Note: the PDK is modified. The flow below ran on IHP SG13G2 with a modified .lib file, in which the cells' delays, pin capacitances and power were randomly rescaled. The results are therefore not those of the original IHP SG13G2. The other PDK files (.lef, .gds, wire RC) are unchanged.

--- config.mk ---
export PLATFORM = ihp-sg13g2
export DESIGN_NAME = instr_encode
export DESIGN_NICKNAME = d
export VERILOG_FILES = /design/src/rtl/instr_encode.sv
export SDC_FILE = /design/constraint.sdc
export NUM_CORES = 1
export LEC_CHECK = 0
export BUFFER_PORTS_ARGS = -buffer_cell sg13g2_buf_4
export CELL_PAD_IN_SITES_DETAIL_PLACEMENT = 0
export CELL_PAD_IN_SITES_GLOBAL_PLACEMENT = 2
export CORE_MARGIN = 25
export CORE_UTILIZATION = 41
export CTS_BUF_LIST = sg13g2_buf_8
export DETAILED_ROUTE_END_ITERATION = 6
export GPL_TIMING_DRIVEN = 0
export LIB_FILES = /design/modified/sg13g2_stdcell_typ_1p20V_25C.lib
export PLACE_DENSITY = 0.84
export SETUP_SLACK_MARGIN = 0.15
export SYNTH_ARGS = -nofsm -noshare
export SYNTH_HDL_FRONTEND = slang
export SYNTH_SLANG_ARGS = --single-unit
--- constraint.sdc ---
create_clock -name CLK -period 2.2 [get_ports CLK]
set_input_delay 0.11 -clock CLK [delete_from_list [all_inputs] [get_ports CLK]]
set_output_delay 0.11 -clock CLK [all_outputs]
set_load 0.05 [all_outputs]
--- src/rtl/instr_encode.sv ---
// instr_encode
//   Encodes instruction fields into 16-bit words and writes them into the
//   instruction RAM. A session starts with a start pulse in IDLE. Encoded
//   words pass through a 4-entry FIFO, and each word is written to the RAM
//   at an incrementing address.
//
//   Encodings:
//     memory format   : {1, ls, rd, addr[10:0]}
//     register format : {0, op[5:0], rd, rs1, rs2}
//
// Ports
//   CLK, RESETn         clock; asynchronous active-low reset
//   start, base_addr    session start pulse (accepted in IDLE only) and first address
//   in_valid/in_ready   input handshake; in_last marks the final word
//   fmt_mem, ls, op,
//   rd, rs1, rs2, addr  instruction fields
//   RAMi_stall          the RAM cannot take a write this cycle
//   RAMi_wren/addr/data RAM write port; addr and data hold their values when idle
//   busy, done          session in progress; one-cycle end-of-session pulse
//   ovf, count          sticky address-wrap flag; saturating word count
//   state_dbg           current FSM state (0 IDLE, 1 LOAD, 2 DRAIN, 3 DONE)
//
// Handshake: a transfer happens on a rising edge where in_valid and in_ready
// are both high. in_ready depends only on registered state, never on in_valid.
// The source keeps the fields stable while in_valid is high and not yet accepted.
module instr_encode (
  input  logic        CLK,
  input  logic        RESETn,
  input  logic        start,
  input  logic [10:0] base_addr,
  input  logic        in_valid,
  output logic        in_ready,
  input  logic        in_last,
  input  logic        fmt_mem,
  input  logic        ls,
  input  logic [5:0]  op,
  input  logic [2:0]  rd,
  input  logic [2:0]  rs1,
  input  logic [2:0]  rs2,
  input  logic [10:0] addr,
  input  logic        RAMi_stall,
  output logic        RAMi_wren,
  output logic [10:0] RAMi_addr,
  output logic [15:0] RAMi_data,
  output logic        busy,
  output logic        done,
  output logic        ovf,
  output logic [11:0] count,
  output logic [1:0]  state_dbg
);

  typedef enum logic [1:0] {
    S_IDLE  = 2'd0,
    S_LOAD  = 2'd1,
    S_DRAIN = 2'd2,
    S_DONE  = 2'd3
  } state_t;

  localparam logic [15:0] STP_WORD = 16'h7E00;

  state_t      state, state_nxt;
  logic [15:0] fifo_mem [4];
  logic [1:0]  wr_idx, rd_idx;
  logic [2:0]  fifo_cnt;
  logic [10:0] ptr;
  logic [10:0] addr_hold;
  logic [15:0] data_hold;
  logic [15:0] enc_word;
  logic        fifo_full, fifo_empty;
  logic        push, pop, start_ok;

  assign enc_word   = fmt_mem ? {1'b1, ls, rd, addr} : {1'b0, op, rd, rs1, rs2};
  assign fifo_full  = (fifo_cnt == 3'd4);
  assign fifo_empty = (fifo_cnt == 3'd0);
  assign in_ready   = (state == S_LOAD) && !fifo_full;
  assign push       = in_valid && in_ready;
  // The FIFO is only ever non-empty in LOAD or DRAIN.
  // A reset empties it at once, so RAMi_wren drops at once as well.
  assign pop        = !fifo_empty && !RAMi_stall;
  assign start_ok   = start && (state == S_IDLE);

  // The write port is combinational in the write cycle. Between writes it
  // shows the last address and data that were written.
  assign RAMi_wren = pop;
  assign RAMi_addr = pop ? ptr : addr_hold;
  assign RAMi_data = pop ? fifo_mem[rd_idx] : data_hold;

  // FIFO storage. Its contents have no meaning unless fifo_cnt covers them,
  // so this memory has no reset.
  always_ff @(posedge CLK) begin
    if (push) fifo_mem[wr_idx] <= enc_word;
  end

  always_ff @(posedge CLK or negedge RESETn) begin
    if (!RESETn) begin
      wr_idx   <= 2'd0;
      rd_idx   <= 2'd0;
      fifo_cnt <= 3'd0;
    end else begin
      if (push) wr_idx <= wr_idx + 2'd1;
      if (pop)  rd_idx <= rd_idx + 2'd1;
      case ({push, pop})
        2'b10:   fifo_cnt <= fifo_cnt + 3'd1;
        2'b01:   fifo_cnt <= fifo_cnt - 3'd1;
        default: fifo_cnt <= fifo_cnt;
      endcase
    end
  end

  // Address pointer, count, wrap flag and the held write-port values.
  // A start is only accepted in IDLE, where the FIFO is empty.
  // So start_ok and pop never occur in the same cycle.
  always_ff @(posedge CLK or negedge RESETn) begin
    if (!RESETn) begin
      ptr       <= 11'd0;
      count     <= 12'd0;
      ovf       <= 1'b0;
      addr_hold <= 11'd0;
      data_hold <= 16'd0;
    end else if (start_ok) begin
      ptr   <= base_addr;
      count <= 12'd0;
      ovf   <= 1'b0;
    end else if (pop) begin
      ptr       <= ptr + 11'd1;
      addr_hold <= ptr;
      data_hold <= fifo_mem[rd_idx];
      if (ptr == 11'h7FF)  ovf   <= 1'b1;
      if (count != 12'hFFF) count <= count + 12'd1;
    end
  end

  // FSM: state register
  always_ff @(posedge CLK or negedge RESETn) begin
    if (!RESETn) state <= S_IDLE;
    else         state <= state_nxt;
  end

  // FSM: next state
  always_comb begin
    state_nxt = state;
    case (state)
      S_IDLE:  if (start_ok) state_nxt = S_LOAD;
      S_LOAD:  if (push && (in_last || enc_word == STP_WORD)) state_nxt = S_DRAIN;
      S_DRAIN: if (fifo_empty) state_nxt = S_DONE;
      S_DONE:  state_nxt = S_IDLE;
      default: state_nxt = S_IDLE;
    endcase
  end

  // FSM: outputs
  always_comb begin
    busy      = (state == S_LOAD) || (state == S_DRAIN);
    done      = (state == S_DONE);
    state_dbg = state;
  end

endmodule

--- ihp-sg13g2_excerpts/config.mk ---
# Some lines of ihp-sg13g2/config.mk
# A value set with ?= is a default, which the design's own settings replace.
export DONT_USE_CELLS += \
sg13g2_lgcp_1 \
sg13g2_sighold \
sg13g2_slgcp_1 \
sg13g2_dfrbp_2
export IO_PLACER_V ?= Metal2
export IO_PLACER_H ?= Metal3
export CORE_MARGIN ?= 17.5
export PLACE_DENSITY ?= 0.65
export MIN_ROUTING_LAYER    ?= Metal2
export MAX_ROUTING_LAYER    ?= Metal5
--- ihp-sg13g2_excerpts/tech.lef ---
# Some lines of ihp-sg13g2/lef/sg13g2_tech.lef
LAYER Metal2
  TYPE ROUTING ;
  DIRECTION VERTICAL ;
  PITCH 0.48 ;
  WIDTH 0.20 ;
END Metal2
LAYER Metal3
  TYPE ROUTING ;
  DIRECTION HORIZONTAL ;
  PITCH 0.42 ;
  WIDTH 0.20 ;
END Metal3
LAYER Metal4
  TYPE ROUTING ;
  DIRECTION VERTICAL ;
  PITCH 0.48 ;
  WIDTH 0.20 ;
END Metal4
LAYER Metal5
  TYPE ROUTING ;
  DIRECTION HORIZONTAL ;
  PITCH 0.42 ;
  WIDTH 0.20 ;
END Metal5
# Some lines of ihp-sg13g2/lef/sg13g2_stdcell.lef
SITE CoreSite
  CLASS CORE ;
  SIZE 0.48 BY 3.78 ;
END CoreSite
--- ihp-sg13g2_excerpts/setRC.tcl ---
# Some lines of ihp-sg13g2/setRC.tcl
# kohm/um and pF/um, for estimates until the routed wires are extracted.
set_layer_rc -layer Metal2 -resistance 2.53519E-03 -capacitance 1.69121E-04
set_layer_rc -layer Metal3 -resistance 1.54329E-03 -capacitance 1.82832E-04
set_layer_rc -layer Metal4 -resistance 6.31424E-04 -capacitance 1.66454E-04
set_layer_rc -layer Metal5 -resistance 6.84051E-04 -capacitance 8.57431E-05
set_wire_rc -signal -resistance 2.07259E-03 -capacitance 1.73072E-04
set_wire_rc -clock -resistance 2.48603E-03 -capacitance 1.44812E-04
--- ihp-sg13g2_excerpts/modified/cells.lib ---
/* Modified .lib (not the original IHP SG13G2 values) */
/* Excerpt of the modified library that the flow read. It holds, for a selection of cell families,
   the type with the most total area after synthesis of run 1. Some cells of the worst setup path
   after synthesis of run 1 are included. Some of that path's arcs have their delay table, with only
   the index points near the path's slews and loads. Where several tables fit an arc's edges, the
   slowest sets its delay; tables that set no delay on this path are left out. The other tables are
   samples, cut to their first index points. Other cells, attributes and tables are omitted. */
/* /design/modified/sg13g2_stdcell_typ_1p20V_25C.lib (modified) */
library (sg13g2_stdcell_typ_1p20V_25C) {
  delay_model : table_lookup;
  capacitive_load_unit (1,pf);
  leakage_power_unit : "1pW";
  time_unit : "1ns";
  voltage_unit : "1V";
  input_threshold_pct_fall : 50;
  input_threshold_pct_rise : 50;
  nom_voltage : 1.2;
  output_threshold_pct_fall : 50;
  output_threshold_pct_rise : 50;
  slew_lower_threshold_pct_fall : 20;
  slew_lower_threshold_pct_rise : 20;
  slew_upper_threshold_pct_fall : 80;
  slew_upper_threshold_pct_rise : 80;
  power_lut_template (POWER_7x7ds1) {
    variable_1 : input_transition_time;
    variable_2 : total_output_net_capacitance;
  }
  lu_table_template (TIMING_DELAY_7x7ds1) {
    variable_1 : input_net_transition;
    variable_2 : total_output_net_capacitance;
  }
  power_lut_template (passive_POWER_7x1ds1) {
    variable_1 : input_transition_time;
  }
  cell (sg13g2_a21oi_1) {
    area : 9.072;
    cell_leakage_power : 96.1607;
    pin (Y) {
      direction : "output";
      function : "!((A1*A2)+B1)";
      max_capacitance : 0.3;
    }
    pin (A1) {
      direction : "input";
      capacitance : 0.00247141;
    }
    pin (A2) {
      direction : "input";
      capacitance : 0.00250058;
    }
    pin (B1) {
      direction : "input";
      capacitance : 0.0023602;
    }
  }
  cell (sg13g2_a221oi_1) {
    area : 14.5152;
    pin (Y) {
      direction : "output";
      function : "!((A1*A2)+(B1*B2)+C1)";
      max_capacitance : 0.3;
      timing () {
        related_pin : "A2";
        timing_sense : negative_unate;
        timing_type : combinational;
        when : "(A1 * B1 * !B2 * !C1)";
        cell_rise (TIMING_DELAY_7x7ds1) {
          index_1 ("0.0186, 0.0966");
          index_2 ("0.001, 0.0234");
          values ( \
            "0.185049, 0.496515", \
            "0.232265, 0.545693" \
          );
        }
      }
    }
    pin (A1) {
      direction : "input";
      capacitance : 0.00243257;
    }
    pin (A2) {
      direction : "input";
      capacitance : 0.00246203;
    }
    pin (B1) {
      direction : "input";
      capacitance : 0.00239811;
    }
    pin (B2) {
      direction : "input";
      capacitance : 0.00247688;
    }
    pin (C1) {
      direction : "input";
      capacitance : 0.00234184;
    }
  }
  cell (sg13g2_and3_1) {
    area : 12.7008;
    cell_leakage_power : 90.9304;
    pin (X) {
      direction : "output";
      function : "(A*B*C)";
      max_capacitance : 0.3;
      timing () {
        related_pin : "A";
        timing_sense : positive_unate;
        timing_type : combinational;
        cell_rise (TIMING_DELAY_7x7ds1) {
          index_1 ("0.0186, 0.0966");
          index_2 ("0.001, 0.0234");
          values ( \
            "0.0961934, 0.177094", \
            "0.130219, 0.211665" \
          );
        }
      }
    }
    pin (A) {
      direction : "input";
      capacitance : 0.00190179;
    }
    pin (B) {
      direction : "input";
      capacitance : 0.00188581;
    }
    pin (C) {
      direction : "input";
      capacitance : 0.00189186;
    }
  }
  cell (sg13g2_buf_4) {
    area : 14.5152;
    pin (X) {
      direction : "output";
      function : "A";
      max_capacitance : 1.2;
      timing () {
        related_pin : "A";
        timing_sense : positive_unate;
        timing_type : combinational;
        cell_fall (TIMING_DELAY_7x7ds1) {
          index_1 ("0.174, 0.3294");
          index_2 ("0.001, 0.0936, 0.156");
          values ( \
            "0.189278, 0.291568, 0.345586", \
            "0.242659, 0.352312, 0.406516" \
          );
        }
      }
    }
    pin (A) {
      direction : "input";
      capacitance : 0.00325789;
    }
  }
  cell (sg13g2_buf_8) {
    area : 23.5872;
    cell_leakage_power : 519.518;
    pin (X) {
      direction : "output";
      function : "A";
      max_capacitance : 2.4;
    }
    pin (A) {
      direction : "input";
      capacitance : 0.00753789;
    }
  }
  cell (sg13g2_dfrbpq_1) {
    area : 48.9888;
    cell_leakage_power : 347.151;
    pin (Q) {
      direction : "output";
      function : "IQ";
      max_capacitance : 0.3;
      timing () {
        related_pin : "CLK";
        timing_sense : non_unate;
        timing_type : rising_edge;
        cell_rise (TIMING_DELAY_7x7ds1) {
          index_1 ("0.0186, 0.0966, 0.174");
          index_2 ("0.0234, 0.039, 0.0648, 0.108");
          values ( \
            "0.35449, 0.423795, 0.538787, 0.730054", \
            "0.415523, 0.485014, 0.599434, 0.790827", \
            "0.4564, 0.525874, 0.640275, 0.83161" \
          );
        }
      }
    }
    pin (CLK) {
      direction : "input";
      capacitance : 0.00229883;
      internal_power () {
        rise_power (passive_POWER_7x1ds1) {
          index_1 ("0.0186, 0.0966, 0.174");
          values ( \
            "0.0121515, 0.0117266, 0.0117556" \
          );
        }
      }
    }
    pin (D) {
      direction : "input";
      capacitance : 0.00117828;
    }
    pin (RESET_B) {
      direction : "input";
      capacitance : 0.00422193;
    }
    ff (IQ,IQN) {
      clear : "RESET_B'";
      clocked_on : "CLK";
      next_state : "D";
    }
  }
  cell (sg13g2_inv_1) {
    area : 5.4432;
    cell_leakage_power : 57.9629;
    pin (Y) {
      direction : "output";
      function : "!(A)";
      max_capacitance : 0.3;
      timing () {
        related_pin : "A";
        timing_sense : negative_unate;
        timing_type : combinational;
        cell_rise (TIMING_DELAY_7x7ds1) {
          index_1 ("0.0186, 0.0966, 0.174");
          index_2 ("0.001, 0.0234");
          values ( \
            "0.0310527, 0.128194", \
            "0.0601484, 0.192342", \
            "0.0746835, 0.243155" \
          );
        }
      }
    }
    pin (A) {
      direction : "input";
      capacitance : 0.0025807;
    }
  }
  cell (sg13g2_mux2_1) {
    area : 18.144;
    cell_leakage_power : 160.12;
    pin (X) {
      direction : "output";
      function : "(!S*A0)+(S*A1)";
      max_capacitance : 0.3;
      timing () {
        related_pin : "A0";
        timing_sense : positive_unate;
        timing_type : combinational;
        cell_rise (TIMING_DELAY_7x7ds1) {
          index_1 ("0.0186, 0.0966");
          index_2 ("0.001, 0.0234");
          values ( \
            "0.104202, 0.197346", \
            "0.151042, 0.244625" \
          );
        }
      }
      internal_power () {
        related_pin : "S";
        rise_power (POWER_7x7ds1) {
          index_1 ("0.0186, 0.0966");
          index_2 ("0.001, 0.0234");
          values ( \
            "0.00889523, 0.00926822", \
            "0.00880572, 0.0091598" \
          );
        }
      }
    }
    pin (A0) {
      direction : "input";
      capacitance : 0.00211322;
    }
    pin (A1) {
      direction : "input";
      capacitance : 0.0021923;
    }
    pin (S) {
      direction : "input";
      capacitance : 0.00383824;
    }
  }
  cell (sg13g2_nand2_1) {
    area : 7.2576;
    cell_leakage_power : 77.1833;
    pin (Y) {
      direction : "output";
      function : "!(A*B)";
      max_capacitance : 0.3;
    }
    pin (A) {
      direction : "input";
      capacitance : 0.00193357;
    }
    pin (B) {
      direction : "input";
      capacitance : 0.00199534;
    }
  }
  cell (sg13g2_nand3_1) {
    area : 9.072;
    pin (Y) {
      direction : "output";
      function : "!(A*B*C)";
      max_capacitance : 0.3;
      timing () {
        related_pin : "C";
        timing_sense : negative_unate;
        timing_type : combinational;
        cell_fall (TIMING_DELAY_7x7ds1) {
          index_1 ("0.0966, 0.174, 0.3294");
          index_2 ("0.001, 0.0234");
          values ( \
            "0.156668, 0.422912", \
            "0.18879, 0.472846", \
            "0.232941, 0.558361" \
          );
        }
      }
    }
    pin (A) {
      direction : "input";
      capacitance : 0.00192945;
    }
    pin (B) {
      direction : "input";
      capacitance : 0.00201636;
    }
    pin (C) {
      direction : "input";
      capacitance : 0.00199604;
    }
  }
  cell (sg13g2_nor2_1) {
    area : 7.2576;
    cell_leakage_power : 51.4126;
    pin (Y) {
      direction : "output";
      function : "!(A+B)";
      max_capacitance : 0.3;
    }
    pin (A) {
      direction : "input";
      capacitance : 0.00215888;
    }
    pin (B) {
      direction : "input";
      capacitance : 0.00207253;
    }
  }
  cell (sg13g2_nor4_2) {
    area : 21.7728;
    pin (Y) {
      direction : "output";
      function : "!(A+B+C+D)";
      max_capacitance : 0.6;
      timing () {
        related_pin : "C";
        timing_sense : negative_unate;
        timing_type : combinational;
        cell_rise (TIMING_DELAY_7x7ds1) {
          index_1 ("0.0186, 0.0966");
          index_2 ("0.001, 0.0468");
          values ( \
            "0.111617, 0.447137", \
            "0.140501, 0.479007" \
          );
        }
      }
    }
    pin (A) {
      direction : "input";
      capacitance : 0.0040888;
    }
    pin (B) {
      direction : "input";
      capacitance : 0.00405918;
    }
    pin (C) {
      direction : "input";
      capacitance : 0.00402716;
    }
    pin (D) {
      direction : "input";
      capacitance : 0.00392912;
    }
  }
  cell (sg13g2_o21ai_1) {
    area : 9.072;
    cell_leakage_power : 64.5864;
    pin (Y) {
      direction : "output";
      function : "!((A1+A2)*B1)";
      max_capacitance : 0.3;
      timing () {
        related_pin : "A1";
        timing_sense : negative_unate;
        timing_type : combinational;
        cell_rise (TIMING_DELAY_7x7ds1) {
          index_1 ("0.0186, 0.0966");
          index_2 ("0.001, 0.0234, 0.039");
          values ( \
            "0.0922413, 0.308605, 0.456758", \
            "0.131581, 0.353324, 0.501867" \
          );
        }
      }
      internal_power () {
        related_pin : "B1";
        rise_power (POWER_7x7ds1) {
          index_1 ("0.0186, 0.0966");
          index_2 ("0.001, 0.0234");
          values ( \
            "0.00127734, 0.0016647", \
            "0.00116167, 0.00148667" \
          );
        }
      }
    }
    pin (A1) {
      direction : "input";
      capacitance : 0.00229265;
    }
    pin (A2) {
      direction : "input";
      capacitance : 0.00227161;
    }
    pin (B1) {
      direction : "input";
      capacitance : 0.00218255;
    }
  }
  cell (sg13g2_or2_1) {
    area : 9.072;
    cell_leakage_power : 75.8307;
    pin (X) {
      direction : "output";
      function : "(A+B)";
      max_capacitance : 0.3;
      timing () {
        related_pin : "A";
        timing_sense : positive_unate;
        timing_type : combinational;
        cell_fall (TIMING_DELAY_7x7ds1) {
          index_1 ("0.174, 0.3294");
          index_2 ("0.001, 0.0234");
          values ( \
            "0.198207, 0.29155", \
            "0.239546, 0.337638" \
          );
        }
      }
    }
    pin (A) {
      direction : "input";
      capacitance : 0.00219719;
    }
    pin (B) {
      direction : "input";
      capacitance : 0.00204444;
    }
  }
  cell (sg13g2_tiehi) {
    area : 7.2576;
    cell_leakage_power : 32.517;
    pin (L_HI) {
      direction : "output";
      function : "1";
    }
  }
  cell (sg13g2_xnor2_1) {
    area : 14.5152;
    cell_leakage_power : 161.657;
    pin (Y) {
      direction : "output";
      function : "!(A^B)";
      max_capacitance : 0.3;
      timing () {
        related_pin : "A";
        timing_sense : non_unate;
        timing_type : combinational;
        cell_rise (TIMING_DELAY_7x7ds1) {
          index_1 ("0.0186, 0.0966");
          index_2 ("0.001, 0.0234, 0.039");
          values ( \
            "0.0864898, 0.2964, 0.439392", \
            "0.130281, 0.347547, 0.491118" \
          );
        }
      }
    }
    pin (A) {
      direction : "input";
      capacitance : 0.00387904;
    }
    pin (B) {
      direction : "input";
      capacitance : 0.00351093;
    }
  }
}
# results with the modified .lib
Word-level counts from Yosys, hierarchy flattened
Memories as Yosys holds them, arrays and structs flattened.
Cells that the tools add are included.
{"block": "totals", "reg_bits": 60, "latchBits": 0, "ram_bits": 64, "romBits": 0, "in_bits": 45, "output_inout_bits": 46, "wordCells": 65, "memories": 1}
{"block": "classes", "addsub": 6, "mul": 0, "n_div": 0, "order_cmp": 0, "n_eq_ne": 12, "n_shift": 0, "n_mux": 18, "n_bitwise": 0, "n_reduce_logical": 19}
{"memory": "fifo_mem", "words": 4, "word_bits": 16, "read_ports": 1, "rd_clocked_by_memory_dff": 0, "wr": 1, "line_no": "62", "text": "logic [15:0] fifo_mem [4];"}
{"cell": "two-way mux 12 bit", "count": 3}
{"cell": "two-way mux 11 bit", "count": 3}
{"cell": "two-way mux 16 bit", "count": 2}
{"cell": "== test 16 x 15 -> 1 bit, second input constant", "count": 1}
{"cell": "adder 12 x 1 -> 12 bit, second input constant", "count": 1}
{"cell": "inequality test 12 bit, second input constant", "count": 1}
{"cell": "adder 11 x 1 -> 11 bit, second input constant", "count": 1}
{"cell": "== test 11 bit, second input constant", "count": 1}
{"cell": "case mux 2 bit (4 select lines)", "count": 1}
{"cell": "nonzero test 2 bit", "count": 4}
{"cell": "== test 2 bit, second input constant", "count": 3}
{"cell": "two-way mux 2 bit", "count": 3}
{"cell": "case mux 3 bit (2 select lines)", "count": 1}
{"cell": "logical AND 1 bit", "count": 5}
{"cell": "two-way mux 1 bit", "count": 5}
{"cell": "adder 2 x 1 -> 2 bit, second input constant", "count": 2}
{"cell": "== test 2 x 1 -> 1 bit, second input constant", "count": 2}
{"cell": "inequality test 2 bit, second input constant", "count": 2}
{"cell": "AND reduction 2 bit", "count": 2}
{"cell": "adder 3 x 1 -> 3 bit, second input constant", "count": 1}
{"cell": "== test 3 bit, second input constant", "count": 1}
{"cell": "zero test 1 bit", "count": 3}
{"cell": "zero test 3 bit", "count": 1}
{"cell": "AND reduction 3 bit", "count": 1}
{"cell": "other kinds (4)", "count": 5}

Logic depth before layout (Yosys ltp)
Gate-level depths: netlist of run 1.
{"block": "logic_depth", "ltp_word": 7, "mapped_depth": 9}

Worst setup path after synthesis of run 1
No wires, ideal clock.
{"block": "synth_timing", "path_kind": "register to register", "startpoint": "reg count[2]", "endpoint": "reg count[10]", "setup_time_ns": 0.246, "arrival_ns": 1.912, "path_slack_ns": 0.043, "stages_incl_launch_ff": 7, "n_path_buf": 1, "period_less_slack_ns": 2.157, "path_cell_list": "dfrbpq_1 nand4_1 buf_4 nor4_2 nand3_1 or2_1 a221oi_1"}
{"block": "synth_via", "elab_chain_cells": 4, "elab_cells_between_ends": 7}
{"element": "start, declared", "line_no": "48", "text": "output logic [11:0] count,"}
{"element": "start signal, assigned", "line_no": "129", "text": "if (count != 12'hFFF) count <= count + 12'd1;"}
{"element": "adder 12 x 1 -> 12 bit", "line_no": "129"}
{"element": "two-way mux 12 bit", "line_no": "129"}
{"element": "two-way mux 12 bit", "line_no": "124", "text": "end else if (pop) begin"}
{"element": "two-way mux 12 bit", "line_no": "120", "text": "end else if (start_ok) begin"}
Several ways; a longest one is shown, not always the timed one. The select of a mux whose other input is x is not followed.
A chain may end at the register's enable or synchronous reset.

Worst setup path in the final report of run 1
{"block": "layout_timing", "startpoint": "reg fifo_cnt[2]", "endpoint": "out RAMi_data[14]"}
{"block": "layout_via", "elab_chain_cells": 4}
{"element": "start, declared", "line_no": "64", "text": "logic [2:0] fifo_cnt;"}
{"element": "start signal, assigned", "line_no": "103", "text": "2'b10: fifo_cnt <= fifo_cnt + 3'd1;"}
{"element": "start signal, assigned", "line_no": "104", "text": "2'b01: fifo_cnt <= fifo_cnt - 3'd1;"}
{"element": "start signal, assigned", "line_no": "105", "text": "default: fifo_cnt <= fifo_cnt;"}
{"element": "zero test 3 bit", "line_no": "74", "text": "assign fifo_empty = (fifo_cnt == 3'd0);"}
{"element": "zero test 1 bit", "line_no": "79", "text": "assign pop = !fifo_empty && !RAMi_stall;"}
{"element": "logical AND 1 bit", "line_no": "79"}
{"element": "two-way mux 16 bit", "line_no": "86", "text": "assign RAMi_data = pop ? fifo_mem[rd_idx] : data_hold;"}
{"element": "end, declared", "line_no": "44", "text": "output logic [15:0] RAMi_data,"}
No other way between the ends.

Use of the excerpt's cells after synthesis of run 1
{"cell": "dfrbpq_1", "count": 124, "area_um2": 6074.6}
{"cell": "mux2_1", "count": 59, "area_um2": 1070.5}
{"cell": "o21ai_1", "count": 67, "area_um2": 607.8}
{"cell": "nand2_1", "count": 68, "area_um2": 493.5}
{"cell": "a21oi_1", "count": 44, "area_um2": 399.2}
{"cell": "buf_8", "count": 12, "area_um2": 283.0}
{"cell": "nor2_1", "count": 29, "area_um2": 210.5}
{"cell": "buf_4", "count": 11, "area_um2": 159.7}
{"cell": "xnor2_1", "count": 9, "area_um2": 130.6}
{"cell": "nand3_1", "count": 11, "area_um2": 99.8}
{"cell": "inv_1", "count": 11, "area_um2": 59.9}
{"cell": "and3_1", "count": 4, "area_um2": 50.8}
{"cell": "nor4_2", "count": 2, "area_um2": 43.5}
{"cell": "or2_1", "count": 2, "area_um2": 18.1}
{"cell": "a221oi_1", "count": 1, "area_um2": 14.5}
{"cell": "tiehi", "count": 1, "area_um2": 7.3}
{"cell": "types not in the excerpt (21)", "count": 106, "area_um2": 1582.1}
{"cell": "total", "count": 561, "area_um2": 11305.5}

Slew, load and delay along the worst setup path after synthesis of run 1
No wires, ideal clock.
{"block": "synth_launch", "path_kind": "register to register", "launch_clock_arrival_ns": 0.0000}
{"cell": "dfrbpq_1", "arc": "CLK -> Q", "edge_in_out": "rise -> rise", "input_slew_ns": 0.0000, "fanout": 4, "load_cap_pF": 0.0581, "arc_delay_ns": 0.4942}
{"cell": "nand4_1", "arc": "C -> Y", "edge_in_out": "rise -> fall", "input_slew_ns": 0.3872, "fanout": 1, "load_cap_pF": 0.0031, "arc_delay_ns": 0.3337}
{"cell": "buf_4", "arc": "A -> X", "edge_in_out": "fall -> fall", "input_slew_ns": 0.2418, "fanout": 4, "load_cap_pF": 0.0104, "arc_delay_ns": 0.2233}
{"cell": "nor4_2", "arc": "C -> Y", "edge_in_out": "fall -> rise", "input_slew_ns": 0.0502, "fanout": 5, "load_cap_pF": 0.0106, "arc_delay_ns": 0.1938}
{"cell": "nand3_1", "arc": "C -> Y", "edge_in_out": "rise -> fall", "input_slew_ns": 0.2099, "fanout": 2, "load_cap_pF": 0.0045, "arc_delay_ns": 0.2450}
{"cell": "or2_1", "arc": "A -> X", "edge_in_out": "fall -> fall", "input_slew_ns": 0.2306, "fanout": 1, "load_cap_pF": 0.0024, "arc_delay_ns": 0.2193}
{"cell": "a221oi_1", "arc": "A2 -> Y", "edge_in_out": "fall -> rise", "input_slew_ns": 0.0429, "fanout": 1, "load_cap_pF": 0.0012, "arc_delay_ns": 0.2022}
{"block": "synth_capture", "arrival_ns": 1.9116, "t_required_ns": 1.9543, "path_slack_ns": 0.0428}

# results with the modified .lib
==> summary.md, run 1 <==
| Metric | Value |
|---|---|
| Pwr/cell area | 716 mW/mm² |
| Worst hold path class | input pin to register |
| Clk buf depth | 3 |
| Die area | 0.0467 mm² |
| Tcrit/Tclk final | 1.03 |
| Number of diodes | 0 |
| DR DRC count | 0 |
| Max-slew headroom | 0.816 |
| DRT Pass-1 Iters | 4 |
| CTS root buf | buf_8 |
| CP startpoint kind | register |
| CP arrival | 2.15 ns |
| CTS sink count | 124 |
| Final instance area | 0.0164 mm² |
| Sequential fraction of the synthesis area | 0.537 |
| Avg Cell Area, Syn | 20.2 µm² |
| Routed length per placed instance | 30.1 µm |
| Num rows | 43 |
| Fin crit period | 2.26 ns |
| HPWL Detailed | 19,200 µm |
| Gr usage total | 0.0718 |
| Worst path required time | 2.09 ns |
| Leak | 0.500 µW |
| Ports | 91 |
| Max-fanout violation count | 1 |
| Placer congestion estimate | 0.541 |
| Yosys top cell by area | dfrbpq_1 |
| CTS tree | done |
| Cell total after placement | 753 |
| Setup Crit Path Kind | register to output pin |
| Later-pin clock latency in the skew report | 0.47 ns |
| Tapcells | 0 |
| Fin cells | 859 |
| Vias per cell | 5.89 |
| Via count | 5,059 |
| Overall die height | 216 µm |
| Worst-case reg-to-reg path depth | 11 |
| Core box area | 0.0269 mm² |
| Gr ovfl total | 0 |
| Mapped cell area | 0.0113 mm² |
| Slew Viols, Final | 0 |
| Yosys synthesis warning count | 1 |
| Worst VDD drop | 14.6 mV |
| Status | complete, but fails checks |
| DP Worst Slack | -0.933 ns |
| CTS clock-pin slew for the worst setup and hold paths | 0.04 ns |
| Floorplan die width | 216 µm |
| Hold Fails Final Rpt | 0 |
| CTS H-tree depth | 5 |
| Slew @ Worst Pin | 0.461 ns |
| P&R area growth vs syn | 45.5% |
| IO buf count | 88 |
| DR iter-0 viols | 257 |
| Util after Layout | 0.611 |
| Count of cell types in the netlist | 37 |
| ANT nets after route | 0 |
| Hold depth | 4 |
| Worst Path Max Fanout | 8 |
| Syn Inst Count | 561 |
| Skew final | 0.0115 ns |
| RSZ-0062 raised after global routing | yes |
| Synth Register Bits | 124 |
| First-pass GRT wire length | 38,500 µm |
| Post-DP Area | 0.0133 mm² |
| Type of destination of the critical path | output pin |
| Initial antenna violation count | 0 |
| Vias in the first global route | 5,352 |
| Hold Slack | 0.0928 ns |
| Routed WL | 25,800 µm |
| FMAX | 443 MHz |
| Yosys top cell area share | 0.537 |
| Share of cells above drive strength 1 | 0.295 |
| Failing checks | max-fanout violations, negative setup slack |
| Final setup violation count | 24 |
| Final worst slack | -0.0593 ns |
| Max_cap viols | 0 |
| Top cells by area, synth | dfrbpq_1 54%, mux2_1 9.5%, mux4_1 5.4% |
| Nets | 901 |
| Largest net degree at the start of global routing | 17 |
| Initial cell density of the core | 0.420 |
| Num CTS Buffers | 49 |
flip-flops by register name (all words and copies together), names as in the netlist:
register   cells
fifo_cnt       3
rd_idx         2
ptr           11
data_hold     16
ovf            1
wr_idx         2
addr_hold     11
state_dbg      2
fifo_mem      64
count         12
path summary, 6_finish.rpt:
| path | start | to | slack [ns] |
|---|---|---|---|
| max reg2reg | fifo_cnt[0] | fifo_mem[1][7] | 0.02 |
| min | in_valid | state_dbg[0] | 0.09 |
| max | fifo_cnt[2] | RAMi_data[14] | -0.06 |
| min in group asynchronous | RESETn | fifo_cnt[0] | 0.25 |
| min reg2reg | fifo_mem[3][10] | fifo_mem[3][10] | 0.46 |
| max in group asynchronous | RESETn | addr_hold[5] | 0.93 |
report_power, final:
group | switching (µW) | internal [µW]
Combinational | 1910 | 2430
Sequential | 313 | 4800
Clock | 705 | 1630
Total | 2930 | 8850
cell type report:
| cell class | count | area (µm²) |
|---|---|---|
| plain buffers | 45 | 898 |
| clock buffers | 49 | 1160 |
| clock inverters | 5 | 27.2 |
| fillers | 1336 | 10500 |
| inverters | 12 | 94.3 |
| multi-input cells | 379 | 4590 |
| flip-flops and latches | 124 | 6090 |
| tie cells | 64 | 464 |
| repair buffers | 181 | 3140 |
cells in the mapped netlist (all sizes together):
library cell    n
dfrbpq        124
nand2          71
o21ai          67
mux2           59
a21oi          45
buf            45
nor2           29
nor2b          19
mux4           16
inv            12
nand3          11
nor3           11
xnor2           9
xor2            9
nand4           6
nor4            6
and3            4
nand3b          3
a21o            2
a22oi           2
and2            2
nand2b          2
or2             2
a221oi          1
and4            1
or3             1
or4             1
tiehi           1
critical path, cell delays in order, from the launching register on:
cell	delay, ns
dfrbpq_1	0.30
buf_8	0.14
buf_16	0.11
nor3_2	0.13
or2_1	0.16
buf_8	0.15
inv_16	0.06
buf_8	0.12
buf_16	0.12
mux2_1	0.22
buf_8	0.17
metal layers:
layer | wire length (µm) | track usage | up-vias | share of wire
Metal1 | - | - | 2610 | -
Metal2 | 13700 | 0.175 | 2375 | 0.53
Metal3 | 11600 | 0.118 | 74 | 0.45
Metal4 | 593 | 0 | 0 | 0.023
Metal5 | 0 | 0 | - | 0
kinds of logic (layout without fill, tap and decap cells):
| kind of cell | Yosys count | after routing | synth area share |
|---|---|---|---|
| muxes | 75 | 75 | 0.149 |
| DFF | 124 | 124 | 0.537 |
| other | 1 | 64 | 0.000642 |
| xor gates and xnor gates | 18 | 18 | 0.0231 |
| AOI/OAI and AO/OA | 117 | 117 | 0.0958 |
| and+or+nand+nor | 169 | 169 | 0.130 |
| buffers and inverters | 57 | 292 | 0.0645 |
per-stage QoR:
step,TNS (ns),total power (µW)
2_1_floorplan,0,7300
3_3_place_gp,0,8330
3_5_place_dp,-30.34,8500
4_1_cts,-1.20,11500
5_1_grt,-8.26,12300
6_report,-0.628,11800
layout by cell type (no fill, tap or decap), types with 12 or more instances in the layout:
| master | instances |
|---|---|
| buf_4 | 73 |
| o21ai_1 | 67 |
| a21oi_1 | 43 |
| nand2_2 | 27 |
| inv_1 | 16 |
| buf_8 | 102 |
| nor2_1 | 29 |
| tiehi | 64 |
| buf_16 | 23 |
| dfrbpq_1 | 118 |
| buf_2 | 12 |
| mux4_1 | 16 |
| buf_1 | 54 |
| nand2_1 | 44 |
| nor2b_1 | 19 |
| mux2_1 | 58 |
repair_timing:
item,CTS,global route
setup buffers,17,24
endpoints found under the hold margin,11,0
endpoints found under the setup margin,134,114
gates resized for setup,114,56
hold buffers,11,0
pin swaps,8,8
Power figures use the tool's default switching activity.
==> inputs of run 2 (changes only) <==
--- a/config.mk
+++ b/config.mk
@@ -8,14 +8,14 @@
 export BUFFER_PORTS_ARGS = -buffer_cell sg13g2_buf_4
 export CELL_PAD_IN_SITES_DETAIL_PLACEMENT = 0
 export CELL_PAD_IN_SITES_GLOBAL_PLACEMENT = 2
-export CORE_MARGIN = 25
+export CORE_MARGIN = 20
 export CORE_UTILIZATION = 41
 export CTS_BUF_LIST = sg13g2_buf_8
+export CTS_CLUSTER_SIZE = 5
 export DETAILED_ROUTE_END_ITERATION = 6
 export GPL_TIMING_DRIVEN = 0
 export LIB_FILES = /design/modified/sg13g2_stdcell_typ_1p20V_25C.lib
 export PLACE_DENSITY = 0.84
-export SETUP_SLACK_MARGIN = 0.15
 export SYNTH_ARGS = -nofsm -noshare
 export SYNTH_HDL_FRONTEND = slang
 export SYNTH_SLANG_ARGS = --single-unit
# results with the modified .lib
==> run 2 against run 1 <==
The run ends with max-fanout violations unresolved. Flip-flop and latch count is the same. Cell count is 3.0% lower. Clock skew rose by 0.0014 ns. Worst hold slack got worse by 0.042 ns. Fmax rose by 7.0%. Global-route usage is 0.58 points higher. Total power shrank 3.0%. Clock power is essentially flat. Setup slack better by 0.15 ns. Count of clock-buffer cells in the layout unchanged. Sequential share of layout area grew 1.9 points. Critical path depth fell by 1. Critical path type unchanged. Largest power group unchanged.
==> summary.md, run 2 (same netlist as run 1, synthesis figures left out) <==
| Metric | Value |
|---|---|
| Status | complete, but fails checks |
| Failing checks | max-fanout violations |
| Die area | 0.0425 mm² (-9.0%) |
| Reg2Reg Launch Point | fifo_cnt[1] |
| Total Power | 11,400 µW (-3.0%) |
| Slew Viols, Final | 0 (unchanged) |
| Most common cell after layout, fill and taps aside | dfrbpq_1 |
| Num CTS Buffers | 49 (unchanged) |
| Final instance area | 0.0157 mm² (-4.9%) |
| DR iter-0 viols | 218 (-15%) |
| First-pass GRT wire length | 36,800 µm (-4.5%) |
| Clk buf depth | 3 (unchanged) |
| Gr usage total | 0.0776 (+0.00578) |
| Routed WL | 24,600 µm (-4.8%) |
| Fin crit period | 2.11 ns (-0.148 ns) |
| Initial antenna violation count | 0 (unchanged) |
| Post-DP Area | 0.0133 mm² (-0.14%) |
| Routed length per placed instance | 29.5 µm (-1.8%) |
| Critical Path Start | fifo_cnt[1] |
| Num rows | 43 (unchanged) |
| Largest Register | fifo_mem |
| CP arrival | 2.00 ns (-0.15 ns) |
| Cell total after placement | 752 (-0.13%) |
| CP startpoint kind | register |
| DR DRC count | 0 (unchanged) |
| CTS tree | done |
| HPWL Detailed | 18,600 µm (-3.0%) |
| Setup Crit Path Kind | register to output pin |
| IO buf count | 88 (unchanged) |
| Pwr/cell area | 730 mW/mm² (+2.0%) |
| Slew @ Worst Pin | 0.413 ns (-0.0483 ns) |
| Tcrit/Tclk final | 0.959 (-0.0675) |
| DRT Pass-1 Iters | 4 (unchanged) |
| Hold Slack | 0.0506 ns (-0.0421 ns) |
| Top Registers | fifo_mem: 64 flops, data_hold: 16 flops, count: 12 flops |
| Core box area | 0.0269 mm² (unchanged) |
| P&R area growth vs syn | 38.4% |
| Initial cell density of the core | 0.420 (unchanged) |
| Share of cells above drive strength 1 | 0.267 (-0.0280) |
| Floorplan die width | 206 µm (-4.6%) |
| RSZ-0062 raised after global routing | yes |
| Worst hold path class | input pin to register |
| Hold Fails Final Rpt | 0 (unchanged) |
| ANT nets after route | 0 (unchanged) |
| Max-fanout violation count | 1 (unchanged) |
| Largest net degree at the start of global routing | 17 (unchanged) |
| Tapcells | 0 (unchanged) |
| Hold wc startpoint | in_valid |
| Ports | 91 (unchanged) |
| Placer congestion estimate | 0.536 (-1.0%) |
| Number of diodes | 0 (unchanged) |
| Gr ovfl total | 0 (unchanged) |
| Worst VDD drop | 5.61 mV (-62%) |
| Skew final | 0.0129 ns (+0.00143 ns) |
| Final setup violation count | 0 (-100%) |
| Worst Path Max Fanout | 8 (unchanged) |
| Via count | 4,894 (-3.3%) |
| Later-pin clock latency in the skew report | 0.49 ns (+0.02 ns) |
| Vias in the first global route | 5,106 (-4.6%) |
| Fin cells | 833 (-3.0%) |
| CTS H-tree depth | 5 (unchanged) |
| CTS clock-pin slew for the worst setup and hold paths | 0.04 ns (about the same) |
| Worst path required time | 2.09 ns (about the same) |
| Nets | 876 (-2.8%) |
| Vias per cell | 5.88 (-0.24%) |
| Most frequent cells in the layout | 118 x dfrbpq_1, 98 x buf_8, 81 x buf_4 |
| Overall die height | 206 µm (-4.6%) |
| CTS root buf | buf_8 |
| CTS sink count | 124 (unchanged) |
| FMAX | 474 MHz (+7.0%) |
| Leak | 0.515 µW (+3.1%) |
| Type of destination of the critical path | output pin |
| Max-slew headroom | 0.835 (+0.0193) |
| Max FFs per register | 64 (unchanged) |
| Max_cap viols | 0 (unchanged) |
run 2: power breakdown:
group / switching (µW) / internal, µW / total [µW]
Combinational: 1830 / 2170 / 4000
Clock: 696 / 1630 / 2320
Sequential: 309 / 4800 / 5110
run 2: cell type report:
type                       instances  area (µm²)
clock buffer                      49        1160
tie                               64         464
clock inverter                     4        21.8
fill                            1367       11300
buffer                            40         769
timing repair buffer             161        2530
multi-input combinational        379        4530
sequential                       124        6090
inverter                          12        94.3
run 2: critical path: stages, from the launching register on:
cell and delay, ns:
dfrbpq_1 0.29, buf_8 0.13, nor3_2 0.11, or2_1 0.16
buf_8 0.15, inv_16 0.06, buf_16 0.12, buf_16 0.12
mux2_1 0.22, buf_8 0.18
run 2: repair_timing:
| action | CTS | global route |
|---|---|---|
| hold buffers | 11 | 0 |
| hold endpoints to repair | 11 | 0 |
| pin swaps | 3 | 9 |
| setup buffers | 11 | 13 |
| endpoints found under the setup margin | 117 | 97 |
| resized for setup | 73 | 51 |
run 2: worst paths after layout:
kind | end | slack [ns] | depth (start not counted)
max in group asynchronous | data_hold[15] | 1.33 | 3
min reg2reg | fifo_mem[3][2] | 0.46 | 2
max reg2reg | data_hold[15] | 0.12 | 11
max | RAMi_data[15] | 0.09 | 9
min in group asynchronous | ptr[5] | 0.26 | 2
min | state_dbg[0] | 0.05 | 4
run 2: stage by stage:
stage,setup slack [ns],util,setup TNS [ns]
4_1_cts,0.00280,0.565,0
3_3_place_gp,0.141,0.484,0
2_1_floorplan,0.0428,-,0
6_report,0.0892,0.581,0
5_1_grt,-0.0236,0.581,-0.152
3_5_place_dp,-0.919,0.495,-31.48
run 2: routing by layer:
metal | vias up | global-route usage | wire, µm
Metal5 | - | 0 | 0
Metal4 | 0 | 0 | 229
Metal3 | 64 | 0.124 | 10800
Metal2 | 2267 | 0.194 | 13600
Metal1 | 2563 | - | -
==> inputs of run 3 (changes only) <==
--- a/config.mk
+++ b/config.mk
@@ -9,13 +9,13 @@
 export CELL_PAD_IN_SITES_DETAIL_PLACEMENT = 0
 export CELL_PAD_IN_SITES_GLOBAL_PLACEMENT = 2
 export CORE_MARGIN = 20
-export CORE_UTILIZATION = 41
+export CORE_UTILIZATION = 45
 export CTS_BUF_LIST = sg13g2_buf_8
 export CTS_CLUSTER_SIZE = 5
 export DETAILED_ROUTE_END_ITERATION = 6
 export GPL_TIMING_DRIVEN = 0
 export LIB_FILES = /design/modified/sg13g2_stdcell_typ_1p20V_25C.lib
-export PLACE_DENSITY = 0.84
+export PLACE_DENSITY = 0.91
 export SYNTH_ARGS = -nofsm -noshare
 export SYNTH_HDL_FRONTEND = slang
 export SYNTH_SLANG_ARGS = --single-unit
==> constraint.sdc (replaced) <==
create_clock -name CLK -period 2.5 [get_ports CLK]
set_input_delay 0.125 -clock CLK [delete_from_list [all_inputs] [get_ports CLK]]
set_output_delay 0.125 -clock CLK [all_outputs]
set_load 0.05 [all_outputs]
# results with the modified .lib
==> run 3 against run 2 <==
The flow still finishes with violations (max-fanout violations). Flip-flop and latch count is the same. Critical path type unchanged. Sequential share of layout area up 1.7 points. First-iteration DRC count up 5.0%. Final area down 4.3%. Cell count fell by 1.6%. Via count fell by 0.12%. Die area down 7.2%. Clock power fell by 12%. Routed wire length down 2.9%.
==> summary.md, run 3 (same netlist as run 1, synthesis figures left out) <==
| Metric | Value |
|---|---|
| Core box area | 0.0245 mm² (-9.1%) |
| Hold Fails Final Rpt | 0 (unchanged) |
| Pint | 7200 µW (-16%) |
| Fin crit period | 2.35 ns |
| Max-fanout violation count | 1 (unchanged) |
| CTS root buf | buf_8 |
| Num CTS Buffers | 49 (unchanged) |
| IO buf count | 88 (unchanged) |
| Share of cells above drive strength 1 | 0.254 (-0.0128) |
| Clk buf depth | 3 (unchanged) |
| Combinational Power Share | 0.321 (-0.029) |
| Max_cap viols | 0 (unchanged) |
| Max Used Layer | Metal4 |
| Switching Fraction | 0.250 (+0.00228) |
| Via count | 4,888 (-0.12%) |
| Routed length per placed instance | 29.1 µm (-1.3%) |
| Num rows | 41 (-4.7%) |
| Worst Path Max Fanout | 8 (unchanged) |
| Hold Slack | 0.0650 ns (+0.0144 ns) |
| RSZ-0062 raised after global routing | no |
| CTS H-tree depth | 5 (unchanged) |
| Clock share of power | 0.211 (+0.008) |
| CTS clock-pin slew for the worst setup and hold paths | 0.03 ns (about the same) |
| Worst path required time | 2.38 ns (+0.29 ns) |
| Util after Layout | 0.612 (+0.0308) |
| Fin cells | 820 (-1.6%) |
| Initial antenna violation count | 0 (unchanged) |
| P&R area growth vs syn | 32.5% |
| Nets | 863 (-1.5%) |
| Floorplan die width | 199 µm (-3.7%) |
| Vias per cell | 5.96 (+1.5%) |
| FMAX | 425 MHz |
| CTS tree | done |
| Largest Register | fifo_mem |
| Max FFs per register | 64 (unchanged) |
| Leak | 0.435 µW (-16%) |
| Placer congestion estimate | 0.527 (-1.6%) |
| Tapcells | 0 (unchanged) |
| Final worst slack | 0.149 ns (+0.0600 ns) |
| Worst hold path class | input pin to register |
| Vias in the first global route | 5,167 (+1.2%) |
| Flop pwr share | 0.468 (+0.021) |
| DR DRC count | 0 (unchanged) |
| Skew final | 0.0123 ns (-0.000633 ns) |
| DR iter-0 viols | 229 (+5.0%) |
| Gr usage total | 0.0820 (+0.00439) |
| CP startpoint kind | register |
| Die area | 0.0394 mm² (-7.2%) |
| Overall die height | 199 µm (-3.7%) |
| Slew @ Worst Pin | 0.361 ns (-0.0518 ns) |
| Tcrit/Tclk final | 0.940 |
| Max-slew headroom | 0.856 (+0.0207) |
| WL Metal4 | 903 µm (+290%) |
| Largest net degree at the start of global routing | 17 (unchanged) |
| CTS sink count | 124 (unchanged) |
| Fillers | 1,233 (-9.8%) |
| Pwr/cell area | 641 mW/mm² (-12%) |
| CP arrival | 2.23 ns (+0.23 ns) |
| DRT Pass-1 Iters | 5 (+1) |
| Later-pin clock latency in the skew report | 0.47 ns (-0.02 ns) |
| Top Registers | fifo_mem: 64 flops, data_hold: 16 flops, count: 12 flops |
| Initial cell density of the core | 0.462 (+0.0419) |
| Failing checks | max-fanout violations |
| Most common cell after layout, fill and taps aside | dfrbpq_1 |
| Routed WL | 23,900 µm (-2.9%) |
| Gr ovfl total | 0 (unchanged) |
| NetSw | 2400 µW (-15%) |
| ANT nets after route | 0 (unchanged) |
| Type of destination of the critical path | output pin |
| Slew Viols, Final | 0 (unchanged) |
| Cell total after placement | 754 (+0.27%) |
| Setup Crit Path Kind | register to output pin |
| HPWL Detailed | 18,500 µm (-0.99%) |
| DP Worst Slack | -0.632 ns (+0.287 ns) |
| Status | complete, but fails checks |
| Most frequent cells in the layout | 123 x dfrbpq_1, 101 x buf_4, 75 x buf_8 |
| First-pass GRT wire length | 36,500 µm (-0.82%) |
| Ports | 91 (unchanged) |
| Number of diodes | 0 (unchanged) |
| Worst VDD drop | 4.88 mV (-13%) |
| Routed length on Metal3 | 10,400 µm (-4.2%) |
| Final setup violation count | 0 (unchanged) |
| Wl on Metal2 | 12,600 µm (-6.8%) |
==> run 3: power by group through the flow <==
stage                     Clock, µW  Sequential, µW  Combinational (µW)
after global routing           2140            4560                3310
final                          2030            4490                3090
after floorplan                   0            4470                1950
after global placement            0            4480                2810
after CTS                      2040            4500                3040
after detailed placement          0            4510                2940
==> run 3: path summary, 6_finish.rpt <==
kind	startpoint	endpoint	slack, ns	cells past startpoint
worst max-delay path	fifo_cnt[2]	RAMi_addr[0]	0.15	10
worst min-delay path	RAMi_stall	fifo_cnt[2]	0.06	4
worst max register to register	state_dbg[0]	fifo_mem[2][12]	0.16	9
worst min register to register	fifo_mem[3][10]	fifo_mem[3][10]	0.47	2
max in group asynchronous	RESETn	ptr[9]	1.43	4
min in group asynchronous	RESETn	ptr[4]	0.18	2
==> run 3: layout make-up <==
type	count	area, µm²	area share
Sequential cell	124	6080	0.405
Inverter	12	78.0	0.00521
Timing Repair Buffer	145	2000	0.134
Clock inverter	4	21.8	0.00145
Buffer	43	688	0.0459
Tie cell	64	464	0.0310
Multi-Input combinational cell	379	4500	0.300
Clock buffer	49	1160	0.0771
==> run 3: metrics by stage <==
step                power [µW]  cell area, µm²  setup TNS, ns
finish                    9610           15000              0
CTS                       9580           14800              0
global placement          7280           13000              0
detailed placement        7450           13300         -11.43
floorplan                 6420           11800              0
global route             10000           15000              0
==> run 3: critical path, stage by stage, from the launching register on <==
cell and delay [ns]:
dfrbpq_1 0.27, buf_4 0.12, buf_8 0.13, nor3_2 0.15, or2_1 0.17, buf_8 0.14, inv_8 0.05, buf_8 0.12
buf_8 0.13, o21ai_1 0.24, buf_8 0.24
==> run 3: what timing repair did <==
item | in CTS | in global routing
gates resized for setup | 29 | 25
pin swaps | 2 | 3
setup endpoints to repair | 53 | 81
hold buffers | 11 | 0
hold endpoints to repair | 11 | 0
cloned | 0 | 0
setup buffers | 1 | 3
==> run 3: per-layer routing <==
layer / vias to the layer above / GRT usage
Metal4: 0 / 0.00330
Metal2: 2261 / 0.207
Metal1: 2540 / -
Metal5: - / 0
Metal3: 87 / 0.127
